`src/rtl/ca_keystream_gen.sv`:
```
// Hybrid rule 90/150 cellular-automaton keystream generator.
// Loads a nonzero seed, discards WARMUP steps, then emits len words over valid/ready.

module ca_cell #(
    parameter bit RULE150 = 1'b0
) (
    input  logic left,
    input  logic mid,
    input  logic right,
    output logic nxt
);
    assign nxt = left ^ right ^ (RULE150 & mid);
endmodule

module ca_keystream_gen #(
    parameter int               WIDTH     = 8,
    parameter logic [WIDTH-1:0] RULE_MASK = 'h01,
    parameter int               WARMUP    = 8,
    parameter int               LEN_W     = 16
) (
    input  logic             clk,
    input  logic             reset,
    input  logic             start,
    input  logic             abort,
    input  logic [WIDTH-1:0] seed,
    input  logic [LEN_W-1:0] len,
    output logic [WIDTH-1:0] out_data,
    output logic             out_valid,
    input  logic             out_ready,
    output logic             busy,
    output logic             done,
    output logic             seed_err
);
    typedef enum logic [1:0] {IDLE, WARM, RUN} state_t;

    localparam logic [7:0] WARM_INIT = 8'(WARMUP);

    state_t           st;
    logic [WIDTH-1:0] ca;
    logic [WIDTH-1:0] ca_nxt;
    logic [LEN_W-1:0] remaining;
    logic [7:0]       wcnt;
    logic [WIDTH+1:0] pad;

    // Zero cells on both ends give the null boundary.
    assign pad = {1'b0, ca, 1'b0};

    for (genvar i = 0; i < WIDTH; i++) begin : g_cell
        ca_cell #(.RULE150(RULE_MASK[i])) u_cell (
            .left  (pad[i+2]),
            .mid   (pad[i+1]),
            .right (pad[i]),
            .nxt   (ca_nxt[i])
        );
    end

    assign out_data = ca;

    always_ff @(posedge clk or negedge reset) begin
        if (!reset) begin
            st        <= IDLE;
            ca        <= '0;
            remaining <= '0;
            wcnt      <= '0;
            out_valid <= 1'b0;
            busy      <= 1'b0;
            done      <= 1'b0;
            seed_err  <= 1'b0;
        end else begin
            done     <= 1'b0;
            seed_err <= 1'b0;
            if (abort) begin
                // The CA state is left as-is so the last word remains observable.
                st        <= IDLE;
                out_valid <= 1'b0;
                busy      <= 1'b0;
            end else begin
                case (st)
                    IDLE: begin
                        if (start) begin
                            if (seed == '0) begin
                                seed_err <= 1'b1;
                            end else if (len == '0) begin
                                done <= 1'b1;
                            end else begin
                                ca        <= seed;
                                remaining <= len;
                                wcnt      <= WARM_INIT;
                                busy      <= 1'b1;
                                st        <= (WARMUP == 0) ? RUN : WARM;
                                out_valid <= (WARMUP == 0);
                            end
                        end
                    end
                    WARM: begin
                        ca <= ca_nxt;
                        if (wcnt != '0) wcnt <= wcnt - 8'd1;
                        if (wcnt <= 8'd1) begin
                            st        <= RUN;
                            out_valid <= 1'b1;
                        end
                    end
                    RUN: begin
                        if (out_valid && out_ready) begin
                            ca <= ca_nxt;
                            if (remaining != '0) remaining <= remaining - LEN_W'(1);
                            if (remaining <= LEN_W'(1)) begin
                                st        <= IDLE;
                                out_valid <= 1'b0;
                                busy      <= 1'b0;
                                done      <= 1'b1;
                            end
                        end
                    end
                    default: begin
                        st        <= IDLE;
                        out_valid <= 1'b0;
                        busy      <= 1'b0;
                    end
                endcase
            end
        end
    end
endmodule

```
`config.mk`:
```
export PLATFORM = ihp-sg13g2
export DESIGN_NAME = ca_keystream_gen
export DESIGN_NICKNAME = d
export VERILOG_FILES = /design/src/rtl/ca_keystream_gen.sv
export SDC_FILE = /design/constraint.sdc
export NUM_CORES = 1
export LEC_CHECK = 0
export ABC_CLOCK_PERIOD_IN_PS = 3000
export BUFFER_PORTS_ARGS = -buffer_cell sg13g2_buf_4
export CORE_MARGIN = 20
export CORE_UTILIZATION = 60
export CTS_CLUSTER_SIZE = 8
export DETAILED_ROUTE_END_ITERATION = 7
export GPL_ROUTABILITY_DRIVEN = 0
export PLACE_DENSITY = 0.85
export SYNTH_ARGS = -nofsm -noshare
export SYNTH_HDL_FRONTEND = slang
export SYNTH_SLANG_ARGS = --single-unit
export TNS_END_PERCENT = 5
```
`constraint.sdc`:
```
create_clock -name clk -period 3 [get_ports clk]
set_input_delay 0.45 -clock clk [delete_from_list [all_inputs] [get_ports clk]]
set_output_delay 0.45 -clock clk [all_outputs]
set_load 0.01 [all_outputs]
```
Word level (Yosys, flattened, before mapping). Index checks and enable logic that the tools add are counted.

Register bits: 38. Output and inout port bits: 12. Logic and storage cells: 97.

Add/sub/neg operators: 2. Order comparisons: 2. Eq/ne operators: 15. Muxes and demuxes: 48. Bitwise gates (word level): 8. Reductions and logical operators: 14.

Operators with widths (count): two-way mux 16 bit (5); two-way mux 8 bit (8); one-hot mux 16 bit (2 select lines) (1); one-hot mux 8 bit (3 select lines) (1); AND reduction 6 bit (4); two-way mux 1 bit (21); != test 3 bit, second input constant (6); less-or-equal comparator 16 x 1 -> 1 bit, second input constant (1); logical NOT 16 bit (1); one-hot mux 8 bit (2 select lines) (1); nonzero test 16 bit (1); subtractor 16 x 1 -> 16 bit, second input constant (1); two-way mux 2 bit (7); != test 2 bit, second input constant (7); less-or-equal comparator 8 x 1 -> 1 bit, second input constant (1); logical NOT 8 bit (1); nonzero test 8 bit (1); subtractor 8 x 1 -> 8 bit, second input constant (1); AND reduction 7 bit (1); bitwise XOR 1 bit (7); one-hot mux 1 bit (3 select lines) (2); one-hot mux 2 bit (3 select lines) (1); nonzero test 2 bit (2); nonzero test 3 bit (1); 6 further kinds (6).

Depth between registers and ports, before layout. Gate-level depths: netlist of run 1.

Word-level depth: 6. Gate-level depth with buffers: 7.

Hierarchy. From an unflattened synthesis of run 1, not the netlist that was laid out.

Cells, all modules: 275. Area, all modules: 4301.5 um^2.

By module, submodules not included: ca_keystream_gen (instances 1, cells an instance 266, area each 4170.9 um^2, seq. area each 1812.6 um^2); ca_cell (g_cell[1].u_cell ...) (instances 7, cells an instance 1, area each 14.5 um^2, seq. area each 0.0 um^2); ca_cell (g_cell[0].u_cell) (instances 1, cells an instance 2, area each 29.0 um^2, seq. area each 0.0 um^2).

Worst setup path before layout of run 1. Ideal clock, no wire load.

Kind: input -> register. Start point: input port seed[4]. End point: register remaining[10]. Library setup time: 129 ps. Data arrival time: 1227 ps. Path slack: 1644 ps. Stages: 7. Path buffers: 2. Cell sequence: nor4_1 -> a21o_1 -> a22oi_1 -> buf_1 -> and2_1 -> buf_4 -> a22oi_1.

Cells in the longest elaborated chain, start to end: 3.

Ends and longest elaborated chain: from (decl) (RTL line 25) `input logic [WIDTH-1:0] seed,`; logical NOT 8 bit (RTL line 81) `if (seed == '0) begin`; != test 2 bit (no line); AND reduction 7 bit (no line); to (signal assigned) (RTL line 87) `remaining <= len;`; to (signal assigned) (RTL line 106) `if (remaining != '0) remaining <= remaining - LEN_W'(1);`; to (decl) (RTL line 41) `logic [LEN_W-1:0] remaining;`.

No other way between the ends. A chain may end at the register's enable or synchronous reset.

Final worst setup path of run 1.
Start point: register out_valid. End point: register remaining[7].

Cells in the longest elaborated chain, start to end: 3.

Ends and longest elaborated chain: from (decl) (RTL line 28) `output logic out_valid,`; from (signal assigned) (RTL line 91) `out_valid <= (WARMUP == 0);`; logical AND 1 bit (RTL line 104) `if (out_valid && out_ready) begin`; != test 2 bit (no line); AND reduction 7 bit (no line).

No other way between the ends.

==> results.sh, run 1 <==
export IMPL_fmax_mhz=649
export IMPL_io_buffers=40
export IMPL_yosysTopAreaCellShare=0.425
export IMPL_clk_latency_ps=230
export IMPL_dr_max_layer_used="Metal5"
export IMPL_drt_wl_total_mm=8.34
export IMPL_post_cts_setup_buffers=0
export IMPL_clock_sinks=37
export IMPL_antenna_left=0
export IMPL_mostFrequentLayoutCells="buf_4, dfrbpq_1, o21ai_1, nand2_1, nand3_1"
export IMPL_syn_num_nets=317
export IMPL_track_usage=0.0774
export IMPL_crit_arrival_ps=1660
export IMPL_fin_worst_skew_ps=7.33
export IMPL_period_minus_slack_ps=1540
export IMPL_pre_cts_ws_ps=1250
export IMPL_hold_violations=0
export IMPL_ir_drop_uv=4770
export IMPL_setup_tns_final_ps=0
export IMPL_grt_max_degree=9
export IMPL_grt_antenna_before_repair=0
export IMPL_powerDensity_nw_per_um2=383
export IMPL_maxSlewHeadroom=0.866
export IMPL_die_h_um=124
export IMPL_tritoncts="done"
export IMPL_worst_pin_slew_ps=337
export IMPL_finish_utilization=0.747
export IMPL_netlist_area_um2=4270
export IMPL_hold_slack_ps=293
export IMPL_synthCells=288
export IMPL_drv_cap=0
export IMPL_fin_crit_sh=0.514
export IMPL_place_detailed_hpwl_mm=6.64
export IMPL_slew_viol_final=0
export IMPL_finalNetCount=370
export IMPL_drv_fanout=0
export IMPL_ys_ff_latch=37
export IMPL_rsz0062_at_grt="no"
export IMPL_dr_wl_metal3_mm=3.45
export IMPL_grt_pass1_wl_mm=13.6
export IMPL_routed_via_density=6.53
export IMPL_wl_metal4_um=377
export IMPL_syn_avg_cell_area_um2=14.8
export IMPL_yosysUniqueCellTypes=31
export IMPL_drive_gt1_frac=0.161
export IMPL_cts_root_buf="buf_4"
export IMPL_synth_top_area_cell="dfrbpq_1"
export IMPL_grt_pass1_vias=2286
export IMPL_crit_fanout=8
export IMPL_initial_core_util=0.640
export IMPL_clockBufferDepth=2
export IMPL_p_leak_uw=0.134
export IMPL_final_common_cell="buf_4"
export IMPL_via_count=2233
export IMPL_required_ps=3120
export IMPL_antenna_cells=0
export IMPL_clk_pin_slew_ps=40
export IMPL_final_setup_viol_count=0
export IMPL_htree_levels=3
export IMPL_die_w_um=124
export IMPL_metal2_length_mm=4.51
export IMPL_ys_warn_count=1
export IMPL_wire_per_inst_um=24.4
export IMPL_postCtsHoldBufs=0
export IMPL_synth_area_top_cells="dfrbpq_1, o21ai_1, nand3_1"
export IMPL_dieArea_um2=15500
export IMPL_min_path_type="reg -> reg"
export IMPL_yosysSeqAreaShare=0.425
export IMPL_cts_made_buffers=9
export IMPL_grt_ovfl_total=0
export IMPL_end_kind="flop"
export IMPL_first_pass_iters=4
export IMPL_fin_ws_ps=1460
export IMPL_taps=0
export IMPL_area_delta_synth_final_pct=16.6
export IMPL_drc=0
export IMPL_outcome="finished clean"
export IMPL_drt_iter0_drc=115
export IMPL_ios=41
export IMPL_num_rows=21
export IMPL_core_um2=6670
export IMPL_crit_type="reg -> reg"
export IMPL_cts_resized=0
export IMPL_crit_path_start_kind="flop"
-- final cells by class --
cell class	count	area, um^2
Clock buffer	9	131
Multi-Input combinational cell	210	2160
Clock inverter	3	16.3
Fill cell	313	1690
Sequential cell	37	1810
Inverter	18	98.0
Timing Repair Buffer	65	762
-- critical path, cell delays in order (launching register included) --
cell and delay [ps]:
dfrbpq_1 190, buf_1 150, nor2_1 100, and2_1 120, a22oi_1 140, buf_1 180, buf_1 180, buf_1 150
nand3_1 90, a21o_1 120
-- cells in the mapped netlist --
master,n
a21o_1,8
a21oi_1,5
a221oi_1,1
a22oi_1,15
and2_1,6
and3_1,7
and4_1,2
buf_1,19
buf_2,1
buf_4,2
buf_8,1
dfrbpq_1,37
inv_1,18
mux2_1,11
nand2_1,30
nand2b_1,8
nand3_1,28
nand4_1,10
nor2_1,14
nor2_2,1
nor2b_1,4
nor3_1,2
nor4_1,9
nor4_2,3
o21ai_1,32
or2_1,2
or3_1,3
or3_2,1
or4_1,1
or4_2,1
xnor2_1,6
-- registers in the layout, summed over array words and instances (netlist names) --
name and cells:
done 1, st 1, busy 1, wcnt 8, out_data 8, remaining 16
seed_err 1, out_valid 1
-- report_power, final --
| part | switching, uW | internal [uW] | total, uW |
|---|---|---|---|
| registers | 136 | 952 | 1090 |
| clock network | 118 | 113 | 231 |
| logic | 294 | 293 | 587 |
-- worst paths after layout --
| check | slack (ps) | from | cells past startpoint | endpoint |
|---|---|---|---|---|
| worst max-delay path | 1460 | out_valid | 9 | remaining[7] |
| worst min-delay path | 290 | wcnt[7] | 1 | wcnt[7] |
| worst max register to register | 1460 | out_valid | 9 | remaining[7] |
| worst min register to register | 290 | wcnt[7] | 1 | wcnt[7] |
| max in group asynchronous | 1930 | reset | 4 | out_data[4] |
| min in group asynchronous | 400 | reset | 1 | wcnt[3] |
-- per-layer routing --
metal | GRT usage | vias up
Metal5 | 0 | -
Metal4 | 0 | 2
Metal3 | 0.115 | 65
Metal2 | 0.206 | 1006
Metal1 | - | 1160
-- cells by family (layout without fill, tap and decap cells) --
logic type,Yosys count,after routing,share of synthesized area
simple gates,132,132,0.295
compound gates,61,61,0.144
buf+inv,41,95,0.0697
flops,37,37,0.425
mux,11,11,0.0468
xor+xnor,6,6,0.0204
-- per-stage QoR --
stage | power, uW | std cells | cell area [um^2]
2_1_floorplan | 1490 | 288 | 4270
3_3_place_gp | 1660 | 330 | 4830
3_5_place_dp | 1680 | 330 | 4830
4_1_cts | 1910 | 342 | 4980
5_1_grt | 2010 | 342 | 4980
6_report | 1910 | 342 | 4980
Note: power is estimated with default switching activity, not from simulation.
==> run 2: changes to the inputs <==
- ABC_CLOCK_PERIOD_IN_PS: 3000 -> 1300
- CORE_UTILIZATION: 60 -> 52
- PLACE_DENSITY: 0.85 -> 0.78
- clock period: 3 -> 1.3 ns (I/O delays scaled with it)
==> run 2 against run 1 <==
Combinational power increased by 150%. Die area up 10%. Global-route usage decreased by 0.80 points. Clock skew fell by 2.0 ps. Wire length is 0.85% higher. Sequential power rose by 130%. Non-clock buffer count grew 25. Clock power rose by 120%.
==> results.sh, run 2 (synthesized netlist as in run 1, its figures left out) <==
export IMPL_outcome="finished clean"
export IMPL_powerDensity_nw_per_um2=856
export IMPL_track_usage=0.0694
export IMPL_clk_pin_slew_ps=40
export IMPL_tritoncts="done"
export IMPL_slowest_delay_ps=220
export IMPL_clock_sinks=37
export IMPL_cts_made_buffers=9
export IMPL_htree_levels=3
export IMPL_startpoint="remaining[8]"
export IMPL_area_delta_synth_final_pct=22.3
export IMPL_grt_antenna_before_repair=0
export IMPL_multiInputGateArea_um2=2160
export IMPL_crit_fanout=7
export IMPL_grt_pass1_wl_mm=13.5
export IMPL_final_setup_viol_count=0
export IMPL_num_rows=23
export IMPL_grt_pass1_vias=2261
export IMPL_grt_ovfl_total=0
export IMPL_crit_arrival_ps=1310
export IMPL_fin_crit_sh=0.931
export IMPL_hold_start="abort"
export IMPL_clk_latency_ps=220
export IMPL_mostFrequentLayoutCells="buf_4, dfrbpq_1, buf_1, o21ai_1, nand2_1"
export IMPL_wire_per_inst_um=22.9
export IMPL_io_buffers=40
export IMPL_fmax_mhz=826
export IMPL_drt_wl_total_mm=8.41
export IMPL_ir_drop_uv=14600
export IMPL_dp_cells=346
export IMPL_worst_pin_slew_ps=253
export IMPL_ios=41
export IMPL_hold_violations=0
export IMPL_finalNetCount=395
export IMPL_drv_cap=0
export IMPL_die_h_um=131
export IMPL_largest_register_ff_count=16
export IMPL_instances_no_fill=367
export IMPL_end_kind="flop"
export IMPL_top_register="remaining"
export IMPL_p_total_uw=4470
export IMPL_drv_fanout=0
export IMPL_timing_rr_start="remaining[8]"
export IMPL_crit_path_frequent_cell="buf_2"
export IMPL_die_w_um=131
export IMPL_initial_core_util=0.544
export IMPL_r2r_setup_slack_ps=90
export IMPL_drive_gt1_frac=0.196
export IMPL_min_path_type="in -> reg"
export IMPL_via_count=2281
export IMPL_grt_max_degree=9
export IMPL_core_um2=7850
export IMPL_taps=0
export IMPL_routed_via_density=6.22
export IMPL_final_common_cell="buf_4"
export IMPL_critPathSlowestCell="dfrbpq_1"
export IMPL_antenna_cells=0
export IMPL_drt_iter0_drc=158
export IMPL_dieArea_um2=17100
export IMPL_clockBufferDepth=2
export IMPL_first_pass_iters=4
export IMPL_required_ps=1400
export IMPL_seqCellArea_um2=1810
export IMPL_path_cells="nor4_2 -> buf_2 -> and4_1 -> a21oi_1 -> buf_2 -> buf_1 -> nand3_1 -> a22oi_1"
export IMPL_crit_path_start_kind="flop"
export IMPL_place_detailed_hpwl_mm=6.82
export IMPL_nFillCells=422
export IMPL_crit_type="reg -> reg"
export IMPL_hold_slack_ps=119
export IMPL_maxSlewHeadroom=0.899
export IMPL_period_minus_slack_ps=1210
export IMPL_fin_worst_skew_ps=5.34
export IMPL_drc=0
export IMPL_slew_viol_final=0
export IMPL_cts_root_buf="buf_4"
export IMPL_p_leak_uw=0.192
export IMPL_antenna_left=0
## run 2: area by class of cell
| cell class | instances | share of cell area |
|---|---|---|
| clock inverters | 3 | 0.00313 |
| clock buffers | 9 | 0.0250 |
| repair buffers | 90 | 0.191 |
| multi-input cells | 210 | 0.415 |
| flip-flops and latches | 37 | 0.348 |
| inverters | 18 | 0.0188 |
## run 2: final timing paths
check,end,cells after the start
worst max-delay path,remaining[11],8
worst min-delay path,out_valid,2
worst max register to register,remaining[11],8
worst min register to register,wcnt[7],1
max in group asynchronous,st[0],3
min in group asynchronous,out_data[1],1
## run 2: routing by layer
layer   GRT usage  wire length (um)  vias up
Metal1          -                 -     1204
Metal2      0.185              4460     1006
Metal3      0.103              3550       69
Metal4          0               388        2
Metal5          0                19        -
## run 2: report_power, final
group          internal, uW  switching, uW
combinational           737            700
clock                   260            252
sequential             2200            318
total                  3200           1270
## run 2: critical path, delay by kind of cell (launching register included)
| kind | cells | cell delay (ps) |
|---|---|---|
| buffers and inverters | 3 | 370 |
| AOI/OAI and AO/OA | 2 | 140 |
| DFF | 1 | 220 |
| and+or+nand+nor | 3 | 360 |
## run 2: metrics by stage
step	setup TNS (ps)	setup WS [ps]	utilization	area [um^2]
final	0	89.4	0.665	5220
after global routing	-61.6	-20.2	0.665	5220
after CTS	0	0.622	0.657	5150
after detailed placement	-45.3	-13.6	0.636	4990
after global placement	0	4.41	0.636	4990
after floorplan	0	177	-	4270
## run 2: timing repair
action	CTS	global route
setup buffers	2	7
hold buffers	0	0
cloned	0	0
endpoints found under the setup margin	4	17
gates resized for setup	0	5
pin swaps	2	5
==> run 3: changes to the inputs <==
--- a/config.mk
+++ b/config.mk
@@ -10,5 +10,6 @@
 export CORE_MARGIN = 20
 export CORE_UTILIZATION = 52
-export CTS_CLUSTER_SIZE = 8
+export CTS_CLUSTER_DIAMETER = 200
+export CTS_CLUSTER_SIZE = 5
 export DETAILED_ROUTE_END_ITERATION = 7
 export GPL_ROUTABILITY_DRIVEN = 0
==> constraint.sdc (replaced) <==
create_clock -name clk -period 1.3 [get_ports clk]
set_input_delay 0.195 -clock clk [delete_from_list [all_inputs] [get_ports clk]]
set_output_delay 0.195 -clock clk [all_outputs]
set_load 0.1 [all_outputs]
==> run 3 against run 2 <==
Sequential power about the same. Non-clock buffer count is 9 lower. Global-route usage rose by 0.22 points. Combinational power rose by 28%. Register-to-register slack got worse by 60 ps. Clock skew rose by 1.4 ps. Utilization fell by 0.72 points. Largest cell class unchanged.
==> results.sh, run 3 (synthesized netlist as in run 1, its figures left out) <==
export IMPL_holdPathEnd="out_valid"
export IMPL_r2r_end="remaining[7]"
export IMPL_fin_area_um2=5160
export IMPL_min_path_type="in -> reg"
export IMPL_drc=0
export IMPL_die_w_um=131
export IMPL_die_h_um=131
export IMPL_ir_drop_uv=11100
export IMPL_wire_per_inst_um=23.7
export IMPL_largest_register_ff_count=16
export IMPL_crit_arrival_ps=1380
export IMPL_grt_max_degree=9
export IMPL_grt_pass1_vias=2250
export IMPL_r2r_setup_slack_ps=30
export IMPL_hold_start="abort"
export IMPL_maxSlewHeadroom=0.899
export IMPL_htree_levels=3
export IMPL_finalNetCount=386
export IMPL_clock_sinks=37
export IMPL_core_um2=7850
export IMPL_reg2regPathDepth=6
export IMPL_setup_tns_final_ps=0
export IMPL_clk_latency_ps=230
export IMPL_grt_pass1_wl_mm=13.8
export IMPL_hold_violations=0
export IMPL_min_path_cells=2
export IMPL_tritoncts="done"
export IMPL_crit_fanout=5
export IMPL_io_buffers=40
export IMPL_fmax_mhz=787
export IMPL_rsz0062_at_grt="yes"
export IMPL_drt_iter0_drc=219
export IMPL_postCtsHoldBufs=0
export IMPL_drv_fanout=0
export IMPL_crit_type="reg -> reg"
export IMPL_cts_root_buf="buf_4"
export IMPL_drive_gt1_frac=0.188
export IMPL_fin_crit_sh=0.978
export IMPL_dieArea_um2=17100
export IMPL_grt_antenna_before_repair=0
export IMPL_initial_core_util=0.544
export IMPL_nFillCells=406
export IMPL_worst_pin_slew_ps=254
export IMPL_clk_pin_slew_ps=40
export IMPL_grt_ovfl_total=0
export IMPL_startpoint="remaining[2]"
export IMPL_routed_via_density=6.31
export IMPL_place_detailed_hpwl_mm=6.85
export IMPL_mostFrequentLayoutCells="buf_4, buf_1, dfrbpq_1, o21ai_1, nand2_1"
export IMPL_via_count=2283
export IMPL_fin_worst_skew_ps=6.76
export IMPL_period_minus_slack_ps=1270
export IMPL_final_setup_viol_count=0
export IMPL_first_pass_iters=4
export IMPL_dpl_cell_area_um2=4980
export IMPL_timing_rr_start="remaining[2]"
export IMPL_antenna_left=0
export IMPL_num_rows=23
export IMPL_outcome="finished clean"
export IMPL_drt_wl_total_mm=8.59
export IMPL_end_kind="flop"
export IMPL_p_leak_uw=0.198
export IMPL_final_common_cell="buf_4"
export IMPL_taps=0
export IMPL_hold_slack_ps=113
export IMPL_ios=41
export IMPL_p_total_uw=4960
export IMPL_crit_path_start_kind="flop"
export IMPL_area_delta_synth_final_pct=21.0
export IMPL_top_register="remaining"
export IMPL_drv_cap=0
export IMPL_cts_made_buffers=9
export IMPL_clockBufferDepth=2
export IMPL_required_ps=1410
export IMPL_slew_viol_final=0
export IMPL_antenna_cells=0
export IMPL_powerDensity_nw_per_um2=960
export IMPL_track_usage=0.0717
[run 3: cell count changes in the layout (fill, tap and decap cells not counted)]
cell / delta
buf_2: -5
dfrbpq_1: -2
dfrbpq_2: +2
buf_4: +1
buf_8: -1
nand2b_1: +1
nand2b_2: -1
[run 3: routing by layer]
layer   GRT usage  up-vias  routed length [um]
Metal4    0.00248        0                 360
Metal5          0        -                   0
Metal2      0.186     1019                4550
Metal3      0.109       67                3680
Metal1          -     1197                   -
[run 3: cell type report]
cell class	instances	area [um^2]	area share
Multi-Input combinational cell	210	2160	0.418
Sequential cell	37	1820	0.352
Timing Repair Buffer	81	913	0.177
Clock buffer	13	160	0.0309
Inverter	18	98.0	0.0190
Clock inverter	3	16.3	0.00316
[run 3: worst max-delay path by stage]
stage,to,slack (ps),cells after the start
final,remaining[7],30,6
after global routing,remaining[14],-50,5
after CTS,remaining[7],40,6
after detailed placement,remaining[11],10,8
after global placement,remaining[11],-20,8
after floorplan,remaining[10],60,7
[run 3: timing repair]
action / in CTS / in global routing
setup buffers: 0 / 0
resized for setup: 0 / 3
endpoints found under the setup margin: 0 / 15
[run 3: per-stage QoR]
step	utilization	std cells	setup slack (ps)
4_1_cts	0.657	362	38.0
2_1_floorplan	-	288	62.4
3_5_place_dp	0.635	346	13.2
5_1_grt	0.658	362	-53.9
6_report	0.658	362	28.7
3_3_place_gp	0.635	346	-16.0
[run 3: worst max-delay path, stage by stage (launching register included)]
cell and delay (ps):
dfrbpq_1 220, nor4_2 270, buf_2 150, nand3_1 150, o21ai_1 130, nand3_1 100, a21o_1 120
[run 3: power breakdown]
part | total [uW] | switching (uW) | internal [uW]
Clock | 580 | 285 | 295
Combinational | 1840 | 1120 | 723
Sequential | 2540 | 333 | 2200
Total | 4960 | 1740 | 3220
